This run uses the IHP SG13G2 PDK with a modified .lib file. The gates' delay, capacitance and power values were changed, so the results differ from those of the original IHP SG13G2. The other PDK files (.lef, .gds, wire RC) are unchanged.

## src/rtl/spram_rmw_pkg.sv

```systemverilog
// Shared encodings and lane helpers for the byte-addressed RAM adapter.
// Masks are built 32 bits wide and truncated by the user to its cell width.
package spram_rmw_pkg;

  localparam logic [1:0] SZ_BYTE = 2'd0;
  localparam logic [1:0] SZ_HALF = 2'd1;
  localparam logic [1:0] SZ_CELL = 2'd2;

  typedef enum logic [2:0] {
    IDLE  = 3'd0,
    RD    = 3'd1,
    RDATA = 3'd2,
    MRG   = 3'd3,
    WR    = 3'd4
  } state_t;

  // Bit position of the addressed lane; halfwords are aligned by dropping offset[0].
  function automatic logic [4:0] lane_shift(input logic [1:0] size, input logic [1:0] offset);
    case (size)
      SZ_BYTE: return {offset, 3'b000};
      SZ_HALF: return {offset[1], 4'b0000};
      default: return 5'd0;
    endcase
  endfunction

  function automatic logic [31:0] lane_mask(input logic [1:0] size, input logic [1:0] offset);
    case (size)
      SZ_BYTE: return 32'h0000_00ff << lane_shift(size, offset);
      SZ_HALF: return 32'h0000_ffff << lane_shift(size, offset);
      default: return 32'hffff_ffff;
    endcase
  endfunction

endpackage

```

## src/rtl/spram_rmw_if.sv

```systemverilog
// CPU-side data-memory port of the RAM adapter.
interface spram_rmw_if #(
  parameter int ADDR_WIDTH = 10,
  parameter int DATA_WIDTH = 32
);
  localparam int LSB = $clog2(DATA_WIDTH / 8);

  logic                      req;
  logic                      wr;
  logic [1:0]                size;
  logic [ADDR_WIDTH+LSB-1:0] addr;
  logic [DATA_WIDTH-1:0]     wdata;
  logic [DATA_WIDTH-1:0]     rdata;
  logic                      ack;
  logic                      busy;

  modport master (output req, wr, size, addr, wdata, input rdata, ack, busy);
  modport slave  (input req, wr, size, addr, wdata, output rdata, ack, busy);
endinterface

```

## src/rtl/spram_rmw_merge.sv

```systemverilog
// Replaces the addressed byte or halfword of a RAM cell with new store data.
module rmw_merge
  import spram_rmw_pkg::*;
#(
  parameter int DATA_WIDTH = 32,
  localparam int LANES = DATA_WIDTH / 8,
  localparam int LSB = $clog2(LANES)
) (
  input  logic [DATA_WIDTH-1:0] old,
  input  logic [DATA_WIDTH-1:0] wdata,
  input  logic [1:0]            size,
  input  logic [LSB-1:0]        offset,
  output logic [DATA_WIDTH-1:0] merged
);

  logic [DATA_WIDTH-1:0] mask;
  logic [DATA_WIDTH-1:0] ins;

  // Store data bits above the access size fall outside the mask and are dropped.
  assign mask   = DATA_WIDTH'(lane_mask(size, 2'(offset)));
  assign ins    = wdata << lane_shift(size, 2'(offset));
  assign merged = (old & ~mask) | (ins & mask);

endmodule

```

## src/rtl/spram_rmw.sv

```systemverilog
// Byte-addressed adapter onto a single-port RAM without lane enables; sub-cell
// stores are read-modify-write, sub-cell fetches return the lane zero-extended.
module spram_rmw
  import spram_rmw_pkg::*;
#(
  parameter int ADDR_WIDTH = 10,
  parameter int DATA_WIDTH = 32,
  localparam int LANES = DATA_WIDTH / 8,
  localparam int LSB = $clog2(LANES)
) (
  input  logic                  clk,
  input  logic                  arstn,
  spram_rmw_if.slave            bus,
  output logic [ADDR_WIDTH-1:0] ram_addr,
  output logic [DATA_WIDTH-1:0] ram_din,
  input  logic [DATA_WIDTH-1:0] ram_dout,
  output logic                  ram_we,
  output logic                  ram_re,
  output logic [LANES-1:0]      ram_lane
);

  // state | meaning
  // IDLE  | waiting for req
  // RD    | ram_re issued, cell read in flight
  // RDATA | ram_dout valid, fetch acknowledged
  // MRG   | ram_dout valid, merged cell loaded into ram_din
  // WR    | ram_we issued, store acknowledged
  state_t                state;
  logic                  wr_q;
  logic [1:0]            size_q;
  logic [LSB-1:0]        off_q;
  logic [DATA_WIDTH-1:0] wdata_q;
  logic                  ack_q;
  logic [1:0]            req_size;
  logic [DATA_WIDTH-1:0] merged;

  // A halfword fills a whole 16-bit cell, so it is treated as a full-cell access.
  always_comb begin
    req_size = bus.size;
    if (bus.size[1] || (bus.size == SZ_HALF && LANES == 2)) req_size = SZ_CELL;
  end

  rmw_merge #(.DATA_WIDTH(DATA_WIDTH)) u_merge (
    .old    (ram_dout),
    .wdata  (wdata_q),
    .size   (size_q),
    .offset (off_q),
    .merged (merged)
  );

  always_ff @(posedge clk or negedge arstn) begin
    if (!arstn) begin
      state    <= IDLE;
      wr_q     <= 1'b0;
      size_q   <= SZ_BYTE;
      off_q    <= '0;
      wdata_q  <= '0;
      ack_q    <= 1'b0;
      ram_we   <= 1'b0;
      ram_re   <= 1'b0;
      ram_addr <= '0;
      ram_din  <= '0;
    end else begin
      ack_q  <= 1'b0;
      ram_we <= 1'b0;
      ram_re <= 1'b0;
      case (state)
        IDLE: if (bus.req) begin
          ram_addr <= bus.addr[ADDR_WIDTH+LSB-1:LSB];
          off_q    <= bus.addr[LSB-1:0];
          size_q   <= req_size;
          wr_q     <= bus.wr;
          wdata_q  <= bus.wdata;
          if (bus.wr && req_size == SZ_CELL) begin
            ram_din <= bus.wdata;
            ram_we  <= 1'b1;
            ack_q   <= 1'b1;
            state   <= WR;
          end else begin
            ram_re <= 1'b1;
            state  <= RD;
          end
        end
        RD: begin
          if (wr_q) begin
            state <= MRG;
          end else begin
            ack_q <= 1'b1;
            state <= RDATA;
          end
        end
        RDATA: state <= IDLE;
        MRG: begin
          ram_din <= merged;
          ram_we  <= 1'b1;
          ack_q   <= 1'b1;
          state   <= WR;
        end
        WR:      state <= IDLE;
        default: state <= IDLE;
      endcase
    end
  end

  assign bus.ack   = ack_q;
  assign bus.busy  = (state != IDLE);
  assign bus.rdata = (ram_dout & DATA_WIDTH'(lane_mask(size_q, 2'(off_q))))
                     >> lane_shift(size_q, 2'(off_q));
  assign ram_lane  = '1;

endmodule

```

## src/flat_wrapper.sv

```systemverilog
// flat-port wrapper written by rule: the top's interface ports become plain ports
module spram_rmw_flat import spram_rmw_pkg::*;
#(
  parameter int ADDR_WIDTH = 10,
  parameter int DATA_WIDTH = 32,
  localparam int LANES = DATA_WIDTH / 8,
  localparam int LSB = $clog2(LANES)
)
  (clk, arstn, ram_addr, ram_din, ram_dout, ram_we, ram_re, ram_lane, bus_req, bus_wr, bus_size, bus_addr, bus_wdata, bus_rdata, bus_ack, bus_busy);
  spram_rmw_if #(.ADDR_WIDTH(ADDR_WIDTH), .DATA_WIDTH(DATA_WIDTH)) bus_i ();
  input  logic clk;
  input  logic arstn;
  output logic [ADDR_WIDTH-1:0] ram_addr;
  output logic [DATA_WIDTH-1:0] ram_din;
  input  logic [DATA_WIDTH-1:0] ram_dout;
  output logic ram_we;
  output logic ram_re;
  output logic [LANES-1:0] ram_lane;
  input wire logic [$bits(bus_i.req)-1:0] bus_req;
  input wire logic [$bits(bus_i.wr)-1:0] bus_wr;
  input wire logic [$bits(bus_i.size)-1:0] bus_size;
  input wire logic [$bits(bus_i.addr)-1:0] bus_addr;
  input wire logic [$bits(bus_i.wdata)-1:0] bus_wdata;
  output wire logic [$bits(bus_i.rdata)-1:0] bus_rdata;
  output wire logic [$bits(bus_i.ack)-1:0] bus_ack;
  output wire logic [$bits(bus_i.busy)-1:0] bus_busy;
  assign bus_i.req = bus_req;
  assign bus_i.wr = bus_wr;
  assign bus_i.size = bus_size;
  assign bus_i.addr = bus_addr;
  assign bus_i.wdata = bus_wdata;
  assign bus_rdata = bus_i.rdata;
  assign bus_ack = bus_i.ack;
  assign bus_busy = bus_i.busy;
  spram_rmw #(.ADDR_WIDTH(ADDR_WIDTH), .DATA_WIDTH(DATA_WIDTH)) u_core (.clk(clk), .arstn(arstn), .bus(bus_i), .ram_addr(ram_addr), .ram_din(ram_din), .ram_dout(ram_dout), .ram_we(ram_we), .ram_re(ram_re), .ram_lane(ram_lane));
endmodule
```

## config.mk

```make
export PLATFORM = ihp-sg13g2
export DESIGN_NAME = spram_rmw_flat
export DESIGN_NICKNAME = d
export VERILOG_FILES = /design/src/rtl/spram_rmw_pkg.sv /design/src/rtl/spram_rmw_if.sv /design/src/rtl/spram_rmw_merge.sv /design/src/rtl/spram_rmw.sv /design/src/flat_wrapper.sv
export SDC_FILE = /design/constraint.sdc
export NUM_CORES = 1
export LEC_CHECK = 0
export ABC_AREA = 1
export BUFFER_PORTS_ARGS = -buffer_cell sg13g2_buf_2
export CAP_MARGIN = 20
export CORE_UTILIZATION = 25
export CTS_CLUSTER_SIZE = 5
export DETAILED_ROUTE_END_ITERATION = 12
export LIB_FILES = /design/modified/sg13g2_stdcell_typ_1p20V_25C.lib
export SLEW_MARGIN = 20
export SYNTH_ARGS = -nofsm -noshare
export SYNTH_HDL_FRONTEND = slang
export SYNTH_HIERARCHICAL = 1
export SYNTH_SLANG_ARGS = --single-unit
```

## constraint.sdc

```tcl
create_clock -name clk -period 2.6 [get_ports clk]
set_input_delay 0.26 -clock clk [delete_from_list [all_inputs] [get_ports clk]]
set_output_delay 0.26 -clock clk [all_outputs]
set_load 0.005 [all_outputs]
```

## ihp-sg13g2_excerpts/config.mk

```make
# Some lines of ihp-sg13g2/config.mk
# The design's config.mk overrides what is set with ?=.
export DONT_USE_CELLS += \
sg13g2_lgcp_1 \
sg13g2_sighold \
sg13g2_slgcp_1 \
sg13g2_dfrbp_2
export MIN_ROUTING_LAYER    ?= Metal2
export MAX_ROUTING_LAYER    ?= Metal5
```

## ihp-sg13g2_excerpts/tech.lef

```lef
# Some lines of ihp-sg13g2/lef/sg13g2_tech.lef
LAYER Metal1
  TYPE ROUTING ;
  DIRECTION HORIZONTAL ;
  PITCH 0.42 ;
  WIDTH 0.16 ;
END Metal1
LAYER Metal2
  TYPE ROUTING ;
  DIRECTION VERTICAL ;
  PITCH 0.48 ;
  WIDTH 0.20 ;
END Metal2
LAYER Metal3
  TYPE ROUTING ;
  DIRECTION HORIZONTAL ;
  PITCH 0.42 ;
  WIDTH 0.20 ;
END Metal3
LAYER Metal4
  TYPE ROUTING ;
  DIRECTION VERTICAL ;
  PITCH 0.48 ;
  WIDTH 0.20 ;
END Metal4
LAYER Metal5
  TYPE ROUTING ;
  DIRECTION HORIZONTAL ;
  PITCH 0.42 ;
  WIDTH 0.20 ;
END Metal5
# Some lines of ihp-sg13g2/lef/sg13g2_stdcell.lef
SITE CoreSite
  CLASS CORE ;
  SIZE 0.48 BY 3.78 ;
END CoreSite
```

## ihp-sg13g2_excerpts/setRC.tcl

```tcl
# Some lines of ihp-sg13g2/setRC.tcl
# kohm/um and pF/um, for estimates until the routed wires are extracted.
set_layer_rc -layer Metal2 -resistance 2.53519E-03 -capacitance 1.69121E-04
set_layer_rc -layer Metal3 -resistance 1.54329E-03 -capacitance 1.82832E-04
set_layer_rc -layer Metal4 -resistance 6.31424E-04 -capacitance 1.66454E-04
set_layer_rc -layer Metal5 -resistance 6.84051E-04 -capacitance 8.57431E-05
set_wire_rc -signal -resistance 2.07259E-03 -capacitance 1.73072E-04
set_wire_rc -clock -resistance 2.48603E-03 -capacitance 1.44812E-04
```

## ihp-sg13g2_excerpts/modified/cells.lib

```liberty
/* modified .lib: these are not the original PDK's values */
/* An excerpt, not the whole library; the values are the modified ones that the flow read. It holds,
   for a selection of cell families, the type with the most total area after synthesis. Some cells
   of the worst setup path after layout are included. Delay tables are given for some arcs of that
   path, cut to the rows and columns near its slews and loads. Of an arc's conditions, only those
   that set its delay on the path are kept. The other tables are samples, cut to their first index
   points. Everything else is left out. */
/* /design/modified/sg13g2_stdcell_typ_1p20V_25C.lib (modified) */
library (sg13g2_stdcell_typ_1p20V_25C) {
  delay_model : table_lookup;
  capacitive_load_unit (1,pf);
  leakage_power_unit : "1pW";
  time_unit : "1ns";
  voltage_unit : "1V";
  nom_voltage : 1.2;
  power_lut_template (POWER_7x7ds1) {
    variable_1 : input_transition_time;
    variable_2 : total_output_net_capacitance;
  }
  lu_table_template (TIMING_DELAY_7x7ds1) {
    variable_1 : input_net_transition;
    variable_2 : total_output_net_capacitance;
  }
  power_lut_template (passive_POWER_7x1ds1) {
    variable_1 : input_transition_time;
  }
  cell (sg13g2_a21oi_1) {
    area : 9.072;
    cell_leakage_power : 143.096;
    pin (Y) {
      direction : "output";
      function : "!((A1*A2)+B1)";
      max_capacitance : 0.3;
      timing () {
        related_pin : "B1";
        timing_sense : negative_unate;
        timing_type : combinational;
        when : "(A1 * !A2)";
        cell_fall (TIMING_DELAY_7x7ds1) {
          index_1 ("0.0186, 0.0966");
          index_2 ("0.001, 0.0234, 0.039");
          values ( \
            "0.0173637, 0.0579954, 0.0850824", \
            "0.0343578, 0.0940079, 0.12346" \
          );
        }
      }
      internal_power () {
        related_pin : "B1";
        rise_power (POWER_7x7ds1) {
          index_1 ("0.0186, 0.0966");
          index_2 ("0.001, 0.0234, 0.039");
          values ( \
            "0.00169768, 0.0020364, 0.00200516", \
            "0.00165268, 0.00184801, 0.00188437" \
          );
        }
      }
    }
    pin (A1) {
      direction : "input";
      capacitance : 0.00400851;
    }
    pin (A2) {
      direction : "input";
      capacitance : 0.00405582;
    }
    pin (B1) {
      direction : "input";
      capacitance : 0.00382813;
    }
  }
  cell (sg13g2_buf_1) {
    area : 7.2576;
    pin (X) {
      direction : "output";
      function : "A";
      max_capacitance : 0.3;
      timing () {
        related_pin : "A";
        timing_sense : positive_unate;
        timing_type : combinational;
        cell_rise (TIMING_DELAY_7x7ds1) {
          index_1 ("0.3294, 0.6408");
          index_2 ("0.001, 0.0234");
          values ( \
            "0.106326, 0.162163", \
            "0.137645, 0.199206" \
          );
        }
      }
    }
    pin (A) {
      direction : "input";
      capacitance : 0.002535;
    }
  }
  cell (sg13g2_buf_8) {
    area : 23.5872;
    cell_leakage_power : 1281.48;
    pin (X) {
      direction : "output";
      function : "A";
      max_capacitance : 2.4;
    }
    pin (A) {
      direction : "input";
      capacitance : 0.00959367;
    }
  }
  cell (sg13g2_dfrbpq_1) {
    area : 48.9888;
    cell_leakage_power : 730.038;
    pin (Q) {
      direction : "output";
      function : "IQ";
      max_capacitance : 0.3;
      timing () {
        related_pin : "CLK";
        timing_sense : non_unate;
        timing_type : rising_edge;
        cell_fall (TIMING_DELAY_7x7ds1) {
          index_1 ("0.0186, 0.0966, 0.174");
          index_2 ("0.039, 0.0648");
          values ( \
            "0.292477, 0.361031", \
            "0.337924, 0.406441", \
            "0.368183, 0.436679" \
          );
        }
      }
    }
    pin (CLK) {
      direction : "input";
      capacitance : 0.00332362;
      internal_power () {
        rise_power (passive_POWER_7x1ds1) {
          index_1 ("0.0186, 0.0966");
          values ( \
            "0.00894791, 0.00863501" \
          );
        }
      }
    }
    pin (D) {
      direction : "input";
      capacitance : 0.00170354;
    }
    pin (RESET_B) {
      direction : "input";
      capacitance : 0.00610399;
    }
    ff (IQ,IQN) {
      clear : "RESET_B'";
      clocked_on : "CLK";
      next_state : "D";
    }
  }
  cell (sg13g2_inv_1) {
    area : 5.4432;
    cell_leakage_power : 130.417;
    pin (Y) {
      direction : "output";
      function : "!(A)";
      max_capacitance : 0.3;
    }
    pin (A) {
      direction : "input";
      capacitance : 0.00435852;
    }
  }
  cell (sg13g2_inv_2) {
    area : 7.2576;
    pin (Y) {
      direction : "output";
      function : "!(A)";
      max_capacitance : 0.6;
      timing () {
        related_pin : "A";
        timing_sense : negative_unate;
        timing_type : combinational;
        cell_rise (TIMING_DELAY_7x7ds1) {
          index_1 ("0.174, 0.3294");
          index_2 ("0.001, 0.0468");
          values ( \
            "0.0533112, 0.206535", \
            "0.0651118, 0.273592" \
          );
        }
      }
    }
    pin (A) {
      direction : "input";
      capacitance : 0.00862582;
    }
  }
  cell (sg13g2_mux2_1) {
    area : 18.144;
    cell_leakage_power : 485.288;
    pin (X) {
      direction : "output";
      function : "(!S*A0)+(S*A1)";
      max_capacitance : 0.3;
      timing () {
        related_pin : "A0";
        timing_sense : positive_unate;
        timing_type : combinational;
        cell_rise (TIMING_DELAY_7x7ds1) {
          index_1 ("0.0186, 0.0966, 0.174");
          index_2 ("0.001, 0.0234");
          values ( \
            "0.0777625, 0.147273", \
            "0.112718, 0.182556", \
            "0.136505, 0.207222" \
          );
        }
      }
    }
    pin (A0) {
      direction : "input";
      capacitance : 0.00342008;
    }
    pin (A1) {
      direction : "input";
      capacitance : 0.00354807;
    }
    pin (S) {
      direction : "input";
      capacitance : 0.00621188;
    }
  }
  cell (sg13g2_nand2_1) {
    area : 7.2576;
    cell_leakage_power : 97.4947;
    pin (Y) {
      direction : "output";
      function : "!(A*B)";
      max_capacitance : 0.3;
      timing () {
        related_pin : "A";
        timing_sense : negative_unate;
        timing_type : combinational;
        cell_fall (TIMING_DELAY_7x7ds1) {
          index_1 ("0.0186, 0.0966");
          index_2 ("0.001, 0.0234");
          values ( \
            "0.0328627, 0.135315", \
            "0.057695, 0.180503" \
          );
        }
      }
    }
    pin (A) {
      direction : "input";
      capacitance : 0.00409802;
    }
    pin (B) {
      direction : "input";
      capacitance : 0.00422893;
    }
  }
  cell (sg13g2_nor2_1) {
    area : 7.2576;
    cell_leakage_power : 150.921;
    pin (Y) {
      direction : "output";
      function : "!(A+B)";
      max_capacitance : 0.3;
      internal_power () {
        related_pin : "B";
        rise_power (POWER_7x7ds1) {
          index_1 ("0.0186, 0.0966, 0.174");
          index_2 ("0.001, 0.0234");
          values ( \
            "0.00135263, 0.00160562", \
            "0.00130212, 0.00145224", \
            "0.00139542, 0.00143885" \
          );
        }
      }
    }
    pin (A) {
      direction : "input";
      capacitance : 0.00307109;
    }
    pin (B) {
      direction : "input";
      capacitance : 0.00294825;
    }
  }
  cell (sg13g2_nor2b_1) {
    area : 9.072;
    pin (Y) {
      direction : "output";
      function : "!(A+!B_N)";
      max_capacitance : 0.3;
      timing () {
        related_pin : "A";
        timing_sense : negative_unate;
        timing_type : combinational;
        cell_rise (TIMING_DELAY_7x7ds1) {
          index_1 ("0.0186, 0.0966");
          index_2 ("0.0234, 0.039, 0.0648");
          values ( \
            "0.223557, 0.34348, 0.540789", \
            "0.270469, 0.390545, 0.588602" \
          );
        }
      }
    }
    pin (A) {
      direction : "input";
      capacitance : 0.00295271;
    }
    pin (B_N) {
      direction : "input";
      capacitance : 0.00228859;
    }
  }
  cell (sg13g2_o21ai_1) {
    area : 9.072;
    cell_leakage_power : 215.288;
    pin (Y) {
      direction : "output";
      function : "!((A1+A2)*B1)";
      max_capacitance : 0.3;
      timing () {
        related_pin : "B1";
        timing_sense : negative_unate;
        timing_type : combinational;
        when : "(!A1 * A2)";
        cell_fall (TIMING_DELAY_7x7ds1) {
          index_1 ("0.0966, 0.174");
          index_2 ("0.001, 0.0234");
          values ( \
            "0.0538846, 0.17315", \
            "0.0654743, 0.208591" \
          );
        }
      }
    }
    pin (A1) {
      direction : "input";
      capacitance : 0.00465274;
    }
    pin (A2) {
      direction : "input";
      capacitance : 0.00461003;
    }
    pin (B1) {
      direction : "input";
      capacitance : 0.00442929;
    }
  }
  cell (sg13g2_or2_1) {
    area : 9.072;
    cell_leakage_power : 250.471;
    pin (X) {
      direction : "output";
      function : "(A+B)";
      max_capacitance : 0.3;
      timing () {
        related_pin : "A";
        timing_sense : positive_unate;
        timing_type : combinational;
        cell_rise (TIMING_DELAY_7x7ds1) {
          index_1 ("0.0186, 0.0966, 0.174");
          index_2 ("0.001, 0.0234");
          values ( \
            "0.0496027, 0.10766", \
            "0.0823068, 0.140825", \
            "0.103397, 0.16268" \
          );
        }
      }
    }
    pin (A) {
      direction : "input";
      capacitance : 0.00380188;
    }
    pin (B) {
      direction : "input";
      capacitance : 0.00353756;
    }
  }
  cell (sg13g2_tiehi) {
    area : 7.2576;
    cell_leakage_power : 75.4859;
    pin (L_HI) {
      direction : "output";
      function : "1";
    }
  }
}
```

Results with the modified .lib:
# Yosys cells after proc, flatten, opt, wreduce, memory -nomap -nowiden
# Index checks and enable logic that the tools add are counted.
# Widths: inputs -> output; s select.
[classes] n_shift=4 bitwise=5 n_reduce_logical=7 mux=20 n_eq_ne=6
[op_table] operator="$pmux 32 s2" count=2
[op_table] operator="$and 32x32->32" count=3
[op_table] operator="$mux 32" count=2
[op_table] operator="$not 32->32" count=1
[op_table] operator="$or 32x32->32" count=1
[op_table] operator="$shl 16x5->32 const A" count=1
[op_table] operator="$shl 32x5->32" count=1
[op_table] operator="$shl 8x5->32 const A" count=1
[op_table] operator="$shr 32x5->32" count=1
[op_table] operator="$mux 5" count=2
[op_table] operator="$pmux 5 s2" count=1
[op_table] operator="$pmux 3 s3" count=1
[op_table] operator="$mux 1" count=7
[op_table] operator="$mux 3" count=2
[op_table] operator="$eq 3x1->1 const B" count=1
[op_table] operator="$eq 3x2->1 const B" count=1
[op_table] operator="$logic_not 3->1" count=1
[op_table] operator="$pmux 1 s3" count=1
[op_table] operator="$reduce_and 3->1" count=1
[op_table] operator="$reduce_bool 3->1" count=1
[op_table] operator="$eq 2x1->1 const B" count=1
[op_table] operator="$eq 2x2->1 const B" count=1
[op_table] operator="$logic_not 2->1" count=1
[op_table] operator="$mux 2" count=1
[op_table] operator="6 further kinds" count=6
[totals] output_inout_bits=82 regBits=85 wordCells=52

# Logic depth before layout (Yosys ltp)
[logic_depth] word_depth=8 mapped_depth=11 ltp_nobuf=8

# Hierarchy
# Netlist, hierarchy kept.
[by_module_without_submodules] module="spram_rmw" area_per_inst_um2=7870.8 instances=1 cells_per_inst=483
[by_module_without_submodules] module="rmw_merge" area_per_inst_um2=1763.6 instances=1 cells_per_inst=205

# Least setup slack after synthesis
# OpenSTA, ideal clock, no wires.
[synth_path] path_type="reg2out" startpoint="register u_core.size_q[1]" endpoint="output bus_rdata[0]" stages_incl_launch_ff=7 t_arrival_ns=0.870 setup_slack_ns=1.470 n_path_buf=2 path_cell_list="dfrbpq_1 -> buf_2 -> inv_2 -> nand2_1 -> buf_1 -> a21oi_1 -> o21ai_1"
[synth_via] elab_chain_len=4
[synth_lines] element="start: declaration" line="spram_rmw.sv:30" source="logic [1:0] size_q;"
[synth_lines] element="start signal: assignment" line="spram_rmw.sv:71" source="size_q <= req_size;"
[synth_lines] element="$eq 2x1->1 or $logic_not 2->1 (tied branches)" line="spram_rmw_pkg.sv:19, spram_rmw_pkg.sv:27"
[synth_lines] element="$pmux 32 s2" line="spram_rmw_pkg.sv:27" source="case (size)"
[synth_lines] element="$and 32x32->32" line="spram_rmw.sv:107" source="assign bus.rdata = (ram_dout & DATA_WIDTH'(lane_mask(size_q, 2'(off_q))))"
[synth_lines] element="$shr 32x5->32 *" line="spram_rmw.sv:107"
[synth_lines] element="end: declaration" line="flat_wrapper.sv:24" source="output wire logic [$bits(bus_i.rdata)-1:0] bus_rdata;"
# Mark *: on every way between the ends. The rest lies on a longest branch, timed or not.

# Final worst setup path
[layout_path] startpoint="register u_core.size_q[1]" endpoint="output bus_rdata[1]"
# The elaborated chain is that of the path after synthesis.

# The excerpt's cells in the synthesized netlist
[synth_cells_by_type] lib_cell="dfrbpq_1" count=85 area_um2=4164.0
[synth_cells_by_type] lib_cell="a21oi_1" count=184 area_um2=1669.2
[synth_cells_by_type] lib_cell="nor2_1" count=100 area_um2=725.8
[synth_cells_by_type] lib_cell="inv_1" count=99 area_um2=538.9
[synth_cells_by_type] lib_cell="nand2_1" count=57 area_um2=413.7
[synth_cells_by_type] lib_cell="mux2_1" count=21 area_um2=381.0
[synth_cells_by_type] lib_cell="buf_8" count=12 area_um2=283.0
[synth_cells_by_type] lib_cell="o21ai_1" count=18 area_um2=163.3
[synth_cells_by_type] lib_cell="buf_1" count=15 area_um2=108.9
[synth_cells_by_type] lib_cell="nor2b_1" count=10 area_um2=90.7
[synth_cells_by_type] lib_cell="inv_2" count=3 area_um2=21.8
[synth_cells_by_type] lib_cell="or2_1" count=1 area_um2=9.1
[synth_cells_by_type] lib_cell="tiehi" count=1 area_um2=7.3
[synth_cells_by_type] lib_cell="other types (10)" count=82 area_um2=1057.7
[synth_cells_by_type] lib_cell="all cells" count=688 area_um2=9634.4

# Cell delays on the worst setup path of the routed design
# With extracted wires. A load is pins plus wire; the timer also models wire resistance, so a delay can differ from the table's value at that load.
[layout_launch] path_type="reg2out" launch_clk_at_ns=0.2401
[layout_path_arcs] lib_cell="dfrbpq_1" arc="CLK to Q" edges="rise to fall" wire_delay_in_ns=0.0000 input_transition_ns=0.0224 load_cap_pF=0.0477 arc_delay_ns=0.3174 t_out_ns=0.5575
[layout_path_arcs] lib_cell="inv_2" arc="A to Y" edges="fall to rise" wire_delay_in_ns=0.0003 input_transition_ns=0.1808 load_cap_pF=0.0187 arc_delay_ns=0.1136 t_out_ns=0.6715
[layout_path_arcs] lib_cell="nand2_1" arc="A to Y" edges="rise to fall" wire_delay_in_ns=0.0003 input_transition_ns=0.0923 load_cap_pF=0.0108 arc_delay_ns=0.1097 t_out_ns=0.7814
[layout_path_arcs] lib_cell="nor2b_1" arc="A to Y" edges="fall to rise" wire_delay_in_ns=0.0001 input_transition_ns=0.0889 load_cap_pF=0.0453 arc_delay_ns=0.4336 t_out_ns=1.2151
[layout_path_arcs] lib_cell="buf_1" arc="A to X" edges="rise to rise" wire_delay_in_ns=0.0004 input_transition_ns=0.5059 load_cap_pF=0.0198 arc_delay_ns=0.1736 t_out_ns=1.3891
[layout_path_arcs] lib_cell="a21oi_1" arc="B1 to Y" edges="rise to fall" wire_delay_in_ns=0.0001 input_transition_ns=0.0765 load_cap_pF=0.0065 arc_delay_ns=0.0434 t_out_ns=1.4327
[layout_path_arcs] lib_cell="o21ai_1" arc="B1 to Y" edges="fall to rise" wire_delay_in_ns=0.0000 input_transition_ns=0.0524 load_cap_pF=0.0123 arc_delay_ns=0.0840 t_out_ns=1.5167
[layout_path_arcs] lib_cell="o21ai_1" arc="B1 to Y" edges="rise to fall" wire_delay_in_ns=0.0002 input_transition_ns=0.1646 load_cap_pF=0.0039 arc_delay_ns=0.0820 t_out_ns=1.5990
[layout_path_arcs] lib_cell="buf_2" arc="A to X" edges="fall to fall" wire_delay_in_ns=0.0000 input_transition_ns=0.0616 load_cap_pF=0.0144 arc_delay_ns=0.0793 t_out_ns=1.6783
[layout_path_end] t_arrival_ns=1.6786 required_time_ns=2.3400 setup_slack_ns=0.6614

Results with the modified .lib:
==> flow_summary.toml <==
[die]
rows = 51
coreArea_um2 = 37800
tapCellCount = 0
vertical_die_dimension_um = 231
start_util_pct = 25.5
die-width_um = 231
num_io_pins = 164
dieArea_um2 = 53500

[pwr]
internal-power_uw = 3540
net-switching-power_uw = 2730
max-vdd-ir-drop_mv = 10.3
power.density_nw_per_um2 = 529
power.sequential.fraction_pct = 39.0
share_clk_of_total_power_pct = 17.9
total_leakage_power_uw = 2.22
comb_power_share_pct = 43.2
power_switching_share_pct = 43.6

[place]
place_inst = 876
place.gp.congestion = 0.542
portBuffers = 159
detailed_place_hpwl_um = 23700

[timing]
fin_tns_setup_ns = 0
min_period_ns = 1.94
finClkSkew_ns = 0.00414
final.period_utilization_pct = 74.6
max_clock_freq_mhz = 516
fanout_violations = 1
final_hold_viol_count = 0
grt_setup_unrepaired = "no"
tightest_slew_ns = 0.506
timing.final.setup_violations = 0
relSlewSlack_pct = 79.8
report.final.slew_viol_count = 0

[synthesis]
yosys_warnings = 5
synth.top_cell.area_share_pct = 43.2
yosys.area.top_type = "dfrbpq_1"
synth_area_um2 = 9630
post_synth_main_area_contributors = "dfrbpq_1 43%, a21oi_1 17%, nor2_1 7.5%"
synth_most_common_cell = "a21oi_1"
syn_avg_cell_area_um2 = 14.0
synthCells = 688
synth.distinct_cells = 23
yosysSeqAreaShare_pct = 43.2
postSynth.topFlopCell = "dfrbpq_1"
netlist_top_cells_count = "184 x a21oi_1, 100 x nor2_1, 99 x inv_1, 85 x dfrbpq_1, 57 x nand2_1"
synthesis_stage_register_bit_count = 85

[final_layout]
layout-drive-gt1-share_pct = 27.1
num-fill-cells = 2609
antenna-diode-count = 0
flow.area_growth_from_synthesis_pct = 23.0
final_cells = 904
final_nets = 977

[run_status]
outcome = "finished, violations left"
failed_checks = "fanout limit"

[detailed_routing]
wire_length_on_metal2_um = 14100
routedWlPerCell_um = 30.6
drt_first_iter_violations = 273
postRouteWirelength_um = 27700
via_count = 5300
detailedRoute.firstPassIterationCount = 4
metal4WireLength_um = 1240
wl_metal3_um = 12300
post_dr_vias_cell = 5.86
drc = 0
antenna_violating_nets_post_route = 0

[clock_network]
cts-buffers-inserted = 17
cts_root_buffer = "buf_8"
cts.repair.resized = 0
clk-insertion-delay-late_ns = 0.24
cts_max_path_buffers = 2
clkTransAtPathRegs_ns = 0.02
clock_tree.htree_level_count = 4
cts_tree = "done"
cts_sinks = 85
post-cts-setup-buffers = 0
ctsHoldBuffers = 0

[global_route]
grt_start_max_net_pins = 17
first_global_vias = 5467
global_route.overflow_total = 0
grt_antenna_before_repair = 0
grtUsageTotal_pct = 6.84
grt_first_pass_wirelength_um = 40500

[setup_path]
crit_path_max_fanout = 8
cp_cell_sequence = "inv_2 -> nand2_1 -> nor2b_1 -> buf_1 -> a21oi_1 -> o21ai_1 -> o21ai_1 -> buf_2"
cp_data_arrival_time_ns = 1.68
setup_slack_on_the_worst_flop_to_flop_path_ns = 0.80
critical_path.endpoint_type = "primary output"
cp_data_required_time_ns = 2.34
critPathLaunchType = "flip-flop"
crit_path_frequent_cell = "o21ai_1"
cpLargestDelayFamily = "simple AND/OR/NAND/NOR gates"
maximum_single_stage_delay_on_the_critical_path_ns = 0.43
critical-path-slowest-cell = "nor2b_1"
timing.setup.critical_path_class = "reg2out"
critPathBufInv = 3

[run]
maxCapViolCount = 0

[worst_hold_path]
min_path_type = "in2reg"
## worst reg2reg max path: cells and delay by family (launching register included)
family	cells	stage delay [ns]
buffers and inverters	3	0.66
AO/OA/AOI/OAI	2	0.14
AND/OR/NAND/NOR	3	0.62
flip-flops	1	0.24
## final timing paths
kind                                           startpoint                        endpoint  cells past startpoint
setup reg to reg              u_core/state[0]$_DFFE_PN0P_  u_core/ram_din[22]$_DFFE_PN0P_                      8
hold / removal                                bus_size[0]    u_core/size_q[0]$_DFFE_PN0P_                      2
max in group asynchronous                           arstn   u_core/ram_din[4]$_DFFE_PN0P_                      4
setup / recovery             u_core/size_q[1]$_DFFE_PN0P_                    bus_rdata[1]                      8
min in group asynchronous                           arstn  u_core/ram_addr[0]$_DFFE_PN0P_                      1
hold reg to reg            u_core/ram_din[25]$_DFFE_PN0P_  u_core/ram_din[25]$_DFFE_PN0P_                      2
## through the flow
| step | area, µm² | utilization [%] | hold WS (ns) | setup slack, ns | total power [µW] |
|---|---|---|---|---|---|
| 4_1_cts | 11800 | 31.4 | 0.175 | 0.687 | 6320 |
| 5_1_grt | 11800 | 31.4 | 0.180 | 0.544 | 6750 |
| 3_5_place_dp | 11000 | 29.1 | 0.309 | 0.813 | 5170 |
| 3_3_place_gp | 11000 | 29.1 | 0.305 | 0.860 | 5120 |
| 2_1_floorplan | 9660 | - | 0.301 | 1.47 | 4260 |
| 6_report | 11800 | 31.4 | 0.188 | 0.661 | 6270 |
## final cells by class
| type | count | area [µm²] | share of cell area, % |
|---|---|---|---|
| tie | 4 | 29.0 | 0.245 |
| multi-input combinational | 447 | 4220 | 35.6 |
| inverter | 104 | 582 | 4.92 |
| timing repair buffer | 236 | 2000 | 16.9 |
| clock buffer | 28 | 849 | 7.17 |
| sequential | 85 | 4160 | 35.2 |
## cells by family after synthesis
family	after synthesis	share of synthesized area [%]
multiplexers	21	3.95
buffers and inverters	155	12.9
flip-flops	85	43.2
AND/OR/NAND/NOR	178	14.0
other	1	0.0753
AO/OA/AOI/OAI	248	25.8
## registers in the layout (all words and copies together), names as in the netlist
name / cells
u_core/state: 3
u_core/ram_re: 1
u_core/wdata_q: 32
u_core/size_q: 2
u_core/ram_we: 1
u_core/ram_addr: 10
u_core/off_q: 2
u_core/wr_q: 1
u_core/ram_din: 32
u_core/bus.ack: 1
## per-layer routing
layer   up-vias  GRT usage, %  part of all wire [%]
Metal1     2704             -                     -
Metal2     2457          16.7                    51
Metal3      137          11.0                    44
Metal4        2         0.300                   4.5
Metal5        -             0                  0.14
## layout by cell type (no fill, tap or decap), drive strengths merged
cell type	netlist	layout
nand3	1	1
nor2	105	105
dfrbpq	85	85
or2	1	1
mux2	21	21
a21o	1	1
a22oi	3	3
a21oi	226	226
inv	104	104
nor2b	11	11
buf	51	264
nand2	60	60
o21ai	18	18
tiehi	1	4
## power groups by stage
stage,logic (µW),registers [µW],clock network (µW)
3_5_place_dp,2720,2450,0
2_1_floorplan,1890,2370,0
6_report,2710,2440,1120
4_1_cts,2730,2450,1150
5_1_grt,3040,2500,1200
3_3_place_gp,2670,2450,0
Power figures use the tool's default switching activity.
